`config.mk`:
```
export PLATFORM = asap7
export DESIGN_NAME = vga_fb_writer
export DESIGN_NICKNAME = d
export VERILOG_FILES = /design/src/rtl/vga_fb_writer.sv
export SDC_FILE = /design/constraint.sdc
export NUM_CORES = 1
export LEC_CHECK = 0
export BUFFER_PORTS_ARGS = -buffer_cell BUFx2_ASAP7_75t_R
export CAP_MARGIN = 30
export CORE_AREA = 1.5 1.5 22.9 23.1
export CORNER = WC
export CTS_CLUSTER_DIAMETER = 20
export CTS_CLUSTER_SIZE = 25
export DETAILED_ROUTE_END_ITERATION = 10
export DIE_AREA = 0 0 24.4 24.6
export GPL_TIMING_DRIVEN = 0
export SLEW_MARGIN = 15
export SYNTH_ARGS = -nofsm -noshare
export SYNTH_HDL_FRONTEND = slang
export SYNTH_SLANG_ARGS = --single-unit
```
`constraint.sdc`:
```
# times in ps, capacitances in fF
create_clock -name clock_i -period 1085 [get_ports clock_i]
set_clock_uncertainty 10 [all_clocks]
set_input_delay 54.25 -clock clock_i [delete_from_list [all_inputs] [get_ports clock_i]]
set_output_delay 54.25 -clock clock_i [all_outputs]
set_load 2 [all_outputs]
```
`src/rtl/vga_fb_writer.sv`:
```
// Framebuffer write engine: turns PLOT/FILL/CLEAR commands into clipped, linear-address pixel writes.
// Latency: accept at edge T -> first write in cycle T+2, N writes back-to-back, done pulse in cycle T+N+2.
// Backpressure: cmd_ready_o is high only when idle; cmd_valid_i held during a command waits for the next idle cycle.
module vga_fb_writer #(
  parameter int FB_WIDTH   = 40,
  parameter int FB_HEIGHT  = 30,
  parameter int ADDR_WIDTH = 17,
  parameter int DATA_WIDTH = 3,
  parameter int COORD_W    = 10
) (
  input  logic                  clock_i,
  input  logic                  reset_n_i,
  input  logic                  cmd_valid_i,
  output logic                  cmd_ready_o,
  input  logic [1:0]            cmd_op_i,
  input  logic [COORD_W-1:0]    cmd_x_i,
  input  logic [COORD_W-1:0]    cmd_y_i,
  input  logic [COORD_W-1:0]    cmd_w_i,
  input  logic [COORD_W-1:0]    cmd_h_i,
  input  logic [DATA_WIDTH-1:0] cmd_color_i,
  output logic                  wr_en_o,
  output logic [ADDR_WIDTH-1:0] wr_addr_o,
  output logic [DATA_WIDTH-1:0] wr_data_o,
  output logic                  busy_o,
  output logic                  done_o
);

  localparam logic [1:0] S_IDLE  = 2'd0;
  localparam logic [1:0] S_SETUP = 2'd1;
  localparam logic [1:0] S_RUN   = 2'd2;
  localparam logic [1:0] S_DONE  = 2'd3;

  localparam logic [1:0] OP_PLOT  = 2'd0;
  localparam logic [1:0] OP_FILL  = 2'd1;
  localparam logic [1:0] OP_CLEAR = 2'd2;

  // Coordinates carry one extra bit so x+w / y+h can never wrap.
  localparam int CW = COORD_W + 1;
  localparam logic [COORD_W:0]    ONE_C = CW'(1);
  localparam logic [COORD_W:0]    FBW_C = CW'(FB_WIDTH);
  localparam logic [COORD_W:0]    FBH_C = CW'(FB_HEIGHT);
  localparam logic [ADDR_WIDTH-1:0] FBW_A = ADDR_WIDTH'(FB_WIDTH);

  logic [1:0]            state_q, state_d;
  logic [1:0]            op_q, op_d;
  logic [COORD_W-1:0]    x_q, x_d, y_q, y_d, w_q, w_d, h_q, h_d;
  logic [DATA_WIDTH-1:0] color_q, color_d;
  logic [COORD_W:0]      col_q, col_d, row_q, row_d;
  logic [ADDR_WIDTH-1:0] addr_q, addr_d, row_base_q, row_base_d;
  logic [DATA_WIDTH-1:0] wr_data_q, wr_data_d;
  logic                  wr_en_q, wr_en_d;
  logic                  done_q, done_d;
  logic                  ready_q, ready_d;
  logic                  busy_q, busy_d;

  logic [COORD_W:0]      eff_x, eff_y, eff_w, eff_h;
  logic [COORD_W:0]      x_sum, y_sum, x_end, y_end;
  logic                  void_op, empty;
  logic [ADDR_WIDTH-1:0] start_addr;
  logic                  col_last, row_last;

  // Effective rectangle from the latched command, clipped to the screen.
  always_comb begin
    eff_x   = {1'b0, x_q};
    eff_y   = {1'b0, y_q};
    eff_w   = {1'b0, w_q};
    eff_h   = {1'b0, h_q};
    void_op = 1'b0;
    case (op_q)
      OP_PLOT: begin
        eff_w = ONE_C;
        eff_h = ONE_C;
      end
      OP_FILL: ;
      OP_CLEAR: begin
        eff_x = '0;
        eff_y = '0;
        eff_w = FBW_C;
        eff_h = FBH_C;
      end
      default: void_op = 1'b1;
    endcase
    x_sum      = eff_x + eff_w;
    y_sum      = eff_y + eff_h;
    x_end      = (x_sum > FBW_C) ? FBW_C : x_sum;
    y_end      = (y_sum > FBH_C) ? FBH_C : y_sum;
    empty      = void_op || (eff_x >= FBW_C) || (eff_y >= FBH_C) ||
                 (eff_w == '0) || (eff_h == '0);
    start_addr = ADDR_WIDTH'(eff_y) * FBW_A + ADDR_WIDTH'(eff_x);
    col_last   = (col_q == x_end - ONE_C);
    row_last   = (row_q == y_end - ONE_C);
  end

  // Next-state logic: command accept, setup, raster walk and completion pulse.
  always_comb begin
    state_d    = state_q;
    op_d       = op_q;
    x_d        = x_q;
    y_d        = y_q;
    w_d        = w_q;
    h_d        = h_q;
    color_d    = color_q;
    col_d      = col_q;
    row_d      = row_q;
    addr_d     = addr_q;
    row_base_d = row_base_q;
    wr_data_d  = wr_data_q;
    wr_en_d    = wr_en_q;
    ready_d    = ready_q;
    busy_d     = busy_q;
    done_d     = 1'b0;
    case (state_q)
      S_IDLE: begin
        if (cmd_valid_i && ready_q) begin
          op_d    = cmd_op_i;
          x_d     = cmd_x_i;
          y_d     = cmd_y_i;
          w_d     = cmd_w_i;
          h_d     = cmd_h_i;
          color_d = cmd_color_i;
          state_d = S_SETUP;
          ready_d = 1'b0;
          busy_d  = 1'b1;
        end
      end
      S_SETUP: begin
        if (empty) begin
          state_d = S_DONE;
          done_d  = 1'b1;
        end else begin
          state_d    = S_RUN;
          wr_en_d    = 1'b1;
          wr_data_d  = color_q;
          col_d      = eff_x;
          row_d      = eff_y;
          addr_d     = start_addr;
          row_base_d = start_addr;
        end
      end
      S_RUN: begin
        if (col_last && row_last) begin
          state_d = S_DONE;
          wr_en_d = 1'b0;
          done_d  = 1'b1;
        end else if (col_last) begin
          // Row wrap happens in the same cycle as the last write so the stream has no gaps.
          col_d      = eff_x;
          row_d      = row_q + ONE_C;
          row_base_d = row_base_q + FBW_A;
          addr_d     = row_base_q + FBW_A;
        end else begin
          col_d  = col_q + ONE_C;
          addr_d = addr_q + ADDR_WIDTH'(1);
        end
      end
      default: begin
        state_d = S_IDLE;
        ready_d = 1'b1;
        busy_d  = 1'b0;
      end
    endcase
  end

  // State and output registers; reset aborts any command and drops wr_en at once.
  always_ff @(posedge clock_i or negedge reset_n_i) begin
    if (!reset_n_i) begin
      state_q    <= S_IDLE;
      op_q       <= '0;
      x_q        <= '0;
      y_q        <= '0;
      w_q        <= '0;
      h_q        <= '0;
      color_q    <= '0;
      col_q      <= '0;
      row_q      <= '0;
      addr_q     <= '0;
      row_base_q <= '0;
      wr_data_q  <= '0;
      wr_en_q    <= 1'b0;
      done_q     <= 1'b0;
      ready_q    <= 1'b1;
      busy_q     <= 1'b0;
    end else begin
      state_q    <= state_d;
      op_q       <= op_d;
      x_q        <= x_d;
      y_q        <= y_d;
      w_q        <= w_d;
      h_q        <= h_d;
      color_q    <= color_d;
      col_q      <= col_d;
      row_q      <= row_d;
      addr_q     <= addr_d;
      row_base_q <= row_base_d;
      wr_data_q  <= wr_data_d;
      wr_en_q    <= wr_en_d;
      done_q     <= done_d;
      ready_q    <= ready_d;
      busy_q     <= busy_d;
    end
  end

  assign cmd_ready_o = ready_q;
  assign wr_en_o     = wr_en_q;
  assign wr_addr_o   = addr_q;
  assign wr_data_o   = wr_data_q;
  assign busy_o      = busy_q;
  assign done_o      = done_q;

endmodule
```
==> flow_summary.yaml, run 1 <==
clock_network:
  clkTransAtPathRegs_ps: 31
  ctsLongestPathBuffers: 2
  clock_root_buffer: "BUFx8_ASAP7_75t_R"
  h-tree-depth: 3
  cts_buffers: 9
  sinks_on_the_clock_net: 110
  clock_tree_from_tritoncts: "done"
  worstSkewPairLatency_ps: 85
setup_path:
  timing.critical_path.to_type: "flop"
  slowest_delay_ps: 112
  crit_path_top_delay_cell: "DFFASRHQNx1_ASAP7_75t_R"
  worst-path-max-fanout: 19
  worst-endpoint-arrival_ps: 1109
  worst_ep_required_time_ps: 1132
  timing.critical_path.from_type: "flop"
  regToRegStartpoint: "op_q[0]$_DFFE_PN0P_"
  worstPathCellList: "BUFx6f > BUFx12f > BUFx12f > AND2x6 > NOR2x2 > INVx2 > FAx1 > INVx1 > OA33x2 > AO32x1 > XOR2x2 > AO31x2 > AO221x1 > OR4x1 > AO32x1 > OA211x2 > AND5x2 > OR2x6 > NAND2x2 > BUFx6f > AO32x1 > BUFx3"
  critPathCapture: "row_q[4]$_DFFE_PN0P_"
  critPathMostFrequentCell: "AO32x1_ASAP7_75t_R"
  reg2reg_depth: 22
  worst_setup_path_startpoint: "op_q[0]$_DFFE_PN0P_"
  rr_endpoint: "row_q[4]$_DFFE_PN0P_"
  worst-r2r-setup-slack_ps: 23
  worstSetupPathType: "flop to flop"
routing:
  routedLengthm2_microns: 1470
  route.antenna.remaining_nets: 0
  firstDrtPassIters: 4
  m3_wirelength_microns: 1650
  drt-total-wl_microns: 3440
  drc: 0
  drt_iter0_drc: 263
  m4RoutedLength_microns: 283
  route.detailed.wl_per_inst_microns: 2.35
  via_per_inst: 7.25
  num_vias: 10600
die:
  total_die_area_sq_um: 600
  die_h_microns: 24.6
  core_area_sq_um: 456
  io_pins: 72
  placement_rows: 79
  initial_utilization: 0.298
  die_w_microns: 24.4
hold_path:
  worst_hold_path_type: "input port to async pin"
timing:
  post-route-period-util: 0.979
  timing.final.max_slew_violations: 0
  max_slew.worst_pin.slew_ps: 152
  hold_violations: 0
  max-slew-margin-rel: 0.526
  layout_min_cycle_time_ps: 1062
  timing.setup.tns_ps: 0
  fmaxAchievable_ghz: 0.942
  setup_viol: 0
  rsz0062_at_grt: "no"
yosys:
  yosys_most_used_dff: "DFFASRHQNx1_ASAP7_75t_R"
  ys_seq_area_frac: 0.307
  yosys_warnings: 1
  synth_area_per_cell_sq_um: 0.129
  synthCells: 1049
  synth.ff_latch_count: 110
  post_synth_num_cell_types: 48
  syn-cell-area_sq_um: 136
  synth-async-reset-ratio: 1.00
final_layout:
  drive_gt1_frac: 0.381
  most_common_library_cell_in_the_layout_ignoring_fill_and_taps: "BUFx2_ASAP7_75t_R"
  most-common-layout-cells: "BUFx2_ASAP7_75t_R (180), AO21x1_ASAP7_75t_R (131), DFFASRHQNx1_ASAP7_75t_R (110), TIEHIx1_ASAP7_75t_R (110), INVx1_ASAP7_75t_R (87)"
  finish.net_count: 1356
  n_antenna_cell: 0
  layout-area-overhead-vs-synth_pct: 17.4
grt:
  grt_overflow: 0
  grt_max_degree: 49
  global_route_wire_length_before_repair_microns: 5290
  total_track_usage: 0.0684
  number_of_global_route_vias_before_repair: 9643
placement:
  place_hpwl_microns: 2670
  port_buffers: 71
  gp_congestion: 0.580
run_status:
  run_status: "finished clean"
job:
  max-cap-violations: 0
[routing by layer]
layer | share of wire | vias to the layer above | track usage
M1 | - | 4046 | -
M3 | 0.48 | 541 | 0.135
M5 | 0.012 | 0 | 0.00979
M6 | 0 | 0 | 0
M2 | 0.43 | 5991 | 0.173
M4 | 0.082 | 41 | 0.0154
M7 | 0 | - | 0
[synth_stat cells (8+ instances only)]
cell type	instances	area share
MAJx2_ASAP7_75t_R	10	0.0097
AND3x1_ASAP7_75t_R	28	0.018
OAI21x1_ASAP7_75t_R	44	0.038
AND5x1_ASAP7_75t_R	9	0.0077
AND2x2_ASAP7_75t_R	50	0.032
XNOR2x2_ASAP7_75t_R	41	0.048
AOI21x1_ASAP7_75t_R	19	0.016
INVx1_ASAP7_75t_R	89	0.029
BUFx2_ASAP7_75t_R	57	0.031
AND4x1_ASAP7_75t_R	9	0.0068
AO32x1_ASAP7_75t_R	29	0.025
OR2x2_ASAP7_75t_R	40	0.026
OA211x2_ASAP7_75t_R	15	0.013
OR3x1_ASAP7_75t_R	48	0.031
XOR2x2_ASAP7_75t_R	23	0.027
DFFASRHQNx1_ASAP7_75t_R	110	0.31
AOI211x1_ASAP7_75t_R	11	0.014
AO21x1_ASAP7_75t_R	131	0.084
OR4x1_ASAP7_75t_R	8	0.0060
NOR2x1_ASAP7_75t_R	81	0.052
NAND2x1_ASAP7_75t_R	52	0.034
OA21x2_ASAP7_75t_R	58	0.044
[per-stage QoR]
stage	std cells	worst slack, ps	hold slack, ps	utilization	area (sq um)
6_report	1465	23.2	2.42	0.349	159
5_1_grt	1465	1.74	1.07	0.349	159
4_1_cts	1465	11.0	3.86	0.349	159
3_5_place_dp	1389	-116	47.5	0.335	153
3_3_place_gp	1387	-113	74.0	0.333	152
2_1_floorplan	1158	-10.3	1.41	-	142
[repair_timing]
| action | in CTS | in global routing |
|---|---|---|
| endpoints found under the hold margin | 66 | 0 |
| hold buffers | 47 | 0 |
| resized for setup | 5 | 1 |
| setup endpoints to repair | 53 | 32 |
| pin swaps | 8 | 3 |
| setup buffers | 15 | 1 |
[sequential cells by signal (all words and copies together), names as in the netlist, 2 cells and up]
signal and cells:
row_base_q 17, wr_addr_o 17, col_q 11, row_q 11
h_q 10, w_q 10, x_q 10, y_q 10
color_q 3, wr_data_o 3, op_q 2, state_q 2
[layout make-up]
cell class	instances	area [sq um]
tie cells	110	4.81
fillers	2161	297
well taps	158	4.61
clock inverters	4	0.365
inverters	89	3.92
clock buffers	12	1.92
repair buffers	136	10.8
flip-flops and latches	110	41.7
multi-input cells	775	84.5
plain buffers	71	6.66
[critical path, delay by kind of cell (launching register included)]
kind	cells	cell delay (ps)
DFF	1	112
buffers and inverters	7	221
and+or+nand+nor	6	226
xor gates and xnor gates	1	54
AOI/OAI and AO/OA	7	370
adders and majority gates	1	32
[kinds of logic (layout without fill, tap and decap cells)]
family                   Yosys count  after routing  share of synthesized area
AO/OA/AOI/OAI                    352            352                      0.290
XOR/XNOR                          65             65                     0.0769
adder cells (fa/ha/maj)           16             16                     0.0187
buffers and inverters            163            312                     0.0745
flip-flops                       110            110                      0.307
other                              1            110                   0.000322
AND/OR/NAND/NOR                  342            342                      0.232
[worst min path at each step]
stage	from	cells after the start	slack [ps]	to
2_1_floorplan	reset_n_i	0	1	cmd_ready_o$_DFFE_PN1P_
4_1_cts	reset_n_i	3	4	wr_addr_o[5]$_DFFE_PN0P_
3_3_place_gp	cmd_ready_o$_DFFE_PN1P_	1	74	cmd_ready_o$_DFFE_PN1P_
5_1_grt	reset_n_i	3	1	wr_addr_o[5]$_DFFE_PN0P_
6_report	reset_n_i	3	2	wr_addr_o[5]$_DFFE_PN0P_
3_5_place_dp	reset_n_i	1	47	wr_addr_o[7]$_DFFE_PN0P_
Power of run 1 is not shown: default switching activity piles up to over one toggle a cycle in this logic, so the estimate is an artifact.
==> inputs of run 2 (changes only) <==
--- a/config.mk
+++ b/config.mk
@@ -14,6 +14,7 @@
 export DETAILED_ROUTE_END_ITERATION = 10
 export DIE_AREA = 0 0 24.4 24.6
 export GPL_TIMING_DRIVEN = 0
+export PLACE_DENSITY = 0.51
 export SLEW_MARGIN = 15
 export SYNTH_ARGS = -nofsm -noshare
 export SYNTH_HDL_FRONTEND = slang
==> run 2 against run 1 <==
Compared with the run above: count of clock-buffer cells in the layout down 1; critical path type unchanged; first-iteration DRC count down 9.9%; largest cell class unchanged; setup slack improved by 1.5 ps; register-to-register slack improved by 2 ps; fmax grew 0.15%; global-route usage up 0.48 points; final area grew 0.63%; non-clock buffer count rose by 7; hold slack improved by 7.2 ps; sequential share of layout area down 0.16 points.
==> flow_summary.yaml, run 2 (same netlist as run 1, synthesis figures left out) <==
grt:
  grt_max_degree: 45
  number_of_global_route_vias_before_repair: 9456
  total_track_usage: 0.0732
  global_route_wire_length_before_repair_microns: 5520
  grt_overflow: 0
die:
  initial_utilization: 0.298
  die_h_microns: 24.6
  io_pins: 72
  total_die_area_sq_um: 600
  die_w_microns: 24.4
  placement_rows: 79
  core_area_sq_um: 456
setup_path:
  crit_path_top_delay_cell: "DFFASRHQNx1_ASAP7_75t_R"
  critPathCapture: "row_q[2]$_DFFE_PN0P_"
  worstPathCellList: "BUFx6f > BUFx12f > BUFx12f > AND2x6 > NOR2x2 > INVx2 > FAx1 > INVx1 > OA33x2 > AO32x1 > XOR2x2 > OA211x2 > AO21x1 > OR4x1 > AO32x1 > OA211x2 > AND5x2 > OR2x6 > NAND2x2 > BUFx6f > AO32x1 > BUFx3"
  worst_setup_path_startpoint: "op_q[0]$_DFFE_PN0P_"
  timing.critical_path.to_type: "flop"
  worst-path-max-fanout: 10
  worstSetupPathType: "flop to flop"
  worst-r2r-setup-slack_ps: 25
  regToRegStartpoint: "op_q[0]$_DFFE_PN0P_"
  timing.critical_path.from_type: "flop"
  worst-endpoint-arrival_ps: 1111
  slowest_delay_ps: 113
  reg2reg_depth: 22
  critPathMostFrequentCell: "AO32x1_ASAP7_75t_R"
  worst_ep_required_time_ps: 1135
  rr_endpoint: "row_q[2]$_DFFE_PN0P_"
timing:
  timing.setup.tns_ps: 0
  layout_min_cycle_time_ps: 1060
  max-slew-margin-rel: 0.382
  hold_slack_ps: 9.65
  setup_viol: 0
  rsz0062_at_grt: "no"
  hold_violations: 0
  fmaxAchievable_ghz: 0.943
  max_slew.worst_pin.slew_ps: 198
  timing.final.max_slew_violations: 0
  post-route-period-util: 0.977
clock_network:
  clock_tree_from_tritoncts: "done"
  h-tree-depth: 3
  clock_root_buffer: "BUFx8_ASAP7_75t_R"
  cts_buffers: 9
  sinks_on_the_clock_net: 110
  ctsLongestPathBuffers: 2
  clkTransAtPathRegs_ps: 31
  worstSkewPairLatency_ps: 88
run_status:
  run_status: "finished clean"
routing:
  drt_iter0_drc: 237
  drt-total-wl_microns: 3690
  firstDrtPassIters: 4
  drc: 0
  num_vias: 10700
  route.antenna.remaining_nets: 0
  route.detailed.wl_per_inst_microns: 2.50
  via_per_inst: 7.27
job:
  max-cap-violations: 0
final_layout:
  n_antenna_cell: 0
  utilization: 0.352
  most_common_library_cell_in_the_layout_ignoring_fill_and_taps: "BUFx2_ASAP7_75t_R"
  drive_gt1_frac: 0.384
  most-common-layout-cells: "BUFx2_ASAP7_75t_R (184), AO21x1_ASAP7_75t_R (131), DFFASRHQNx1_ASAP7_75t_R (110), TIEHIx1_ASAP7_75t_R (110), INVx1_ASAP7_75t_R (87)"
  layout-area-overhead-vs-synth_pct: 18.1
  finish.net_count: 1364
  nFillCells: 2271
hold_path:
  holdCritStartpoint: "cmd_x_i[2]"
  worst_hold_path_type: "input port to flop"
placement:
  gp_congestion: 0.559
  place_hpwl_microns: 2810
  port_buffers: 71
[run 2: cell count changes in the layout (fill, tap and decap cells not counted), sizes merged]
cell     previous run  this run
BUF               219       225
CKINVDC             0         1
AND5               10        11
[run 2: routing by layer]
metal | vias up | GRT usage | wire, microns
M7 | - | 0 | 0
M6 | 0 | 0 | 0
M5 | 0 | 0.00913 | 37
M4 | 31 | 0.0205 | 246
M3 | 480 | 0.143 | 1770
M2 | 6131 | 0.184 | 1630
M1 | 4066 | - | -
[run 2: area by class of cell]
class                           instances  area (sq um)  share of cell area
Buffer                                 71          6.75              0.0421
Clock buffer                           11          1.85              0.0115
Clock inverter                          5         0.700             0.00436
Inverter                               89          3.92              0.0245
Multi-Input combinational cell        776          84.7               0.528
Sequential cell                       110          41.7               0.260
Tap cell                              158          4.61              0.0287
Tie cell                              110          4.81              0.0300
Timing Repair Buffer                  143          11.4              0.0709
[run 2: through the flow]
step                setup slack [ps]  area [sq um]  instances
floorplan                      -10.3           142       1158
global placement                -121           152       1387
detailed placement              -120           153       1389
CTS                             3.33           160       1465
global route                    1.30           160       1473
finish                          24.8           160       1473
[run 2: repair_timing]
action | CTS | global route
pin swaps | 8 | 8
endpoints found under the hold margin | 71 | 0
resized for setup | 6 | 7
cloned | 1 | 1
endpoints found under the setup margin | 54 | 50
setup buffers | 13 | 8
hold buffers | 48 | 0
[run 2: worst min-delay path by stage]
stage	cells past startpoint	slack, ps	end
after floorplan	0	1	cmd_ready_o$_DFFE_PN1P_
after global placement	1	74	cmd_ready_o$_DFFE_PN1P_
after detailed placement	1	53	row_base_q[8]$_DFFE_PN0P_
after CTS	3	3	x_q[4]$_DFFE_PN0P_
after global routing	3	2	x_q[2]$_DFFE_PN0P_
final	3	10	x_q[2]$_DFFE_PN0P_
[run 2: critical path: cells and delay by family, from the launching register on]
kind / cells / cell delay, ps
compound gates: 7 / 373
xor+xnor: 1 / 57
simple gates: 6 / 223
flops: 1 / 113
buf+inv: 7 / 216
fa+ha+maj: 1 / 32
Power of run 2 is left out for the same reason.
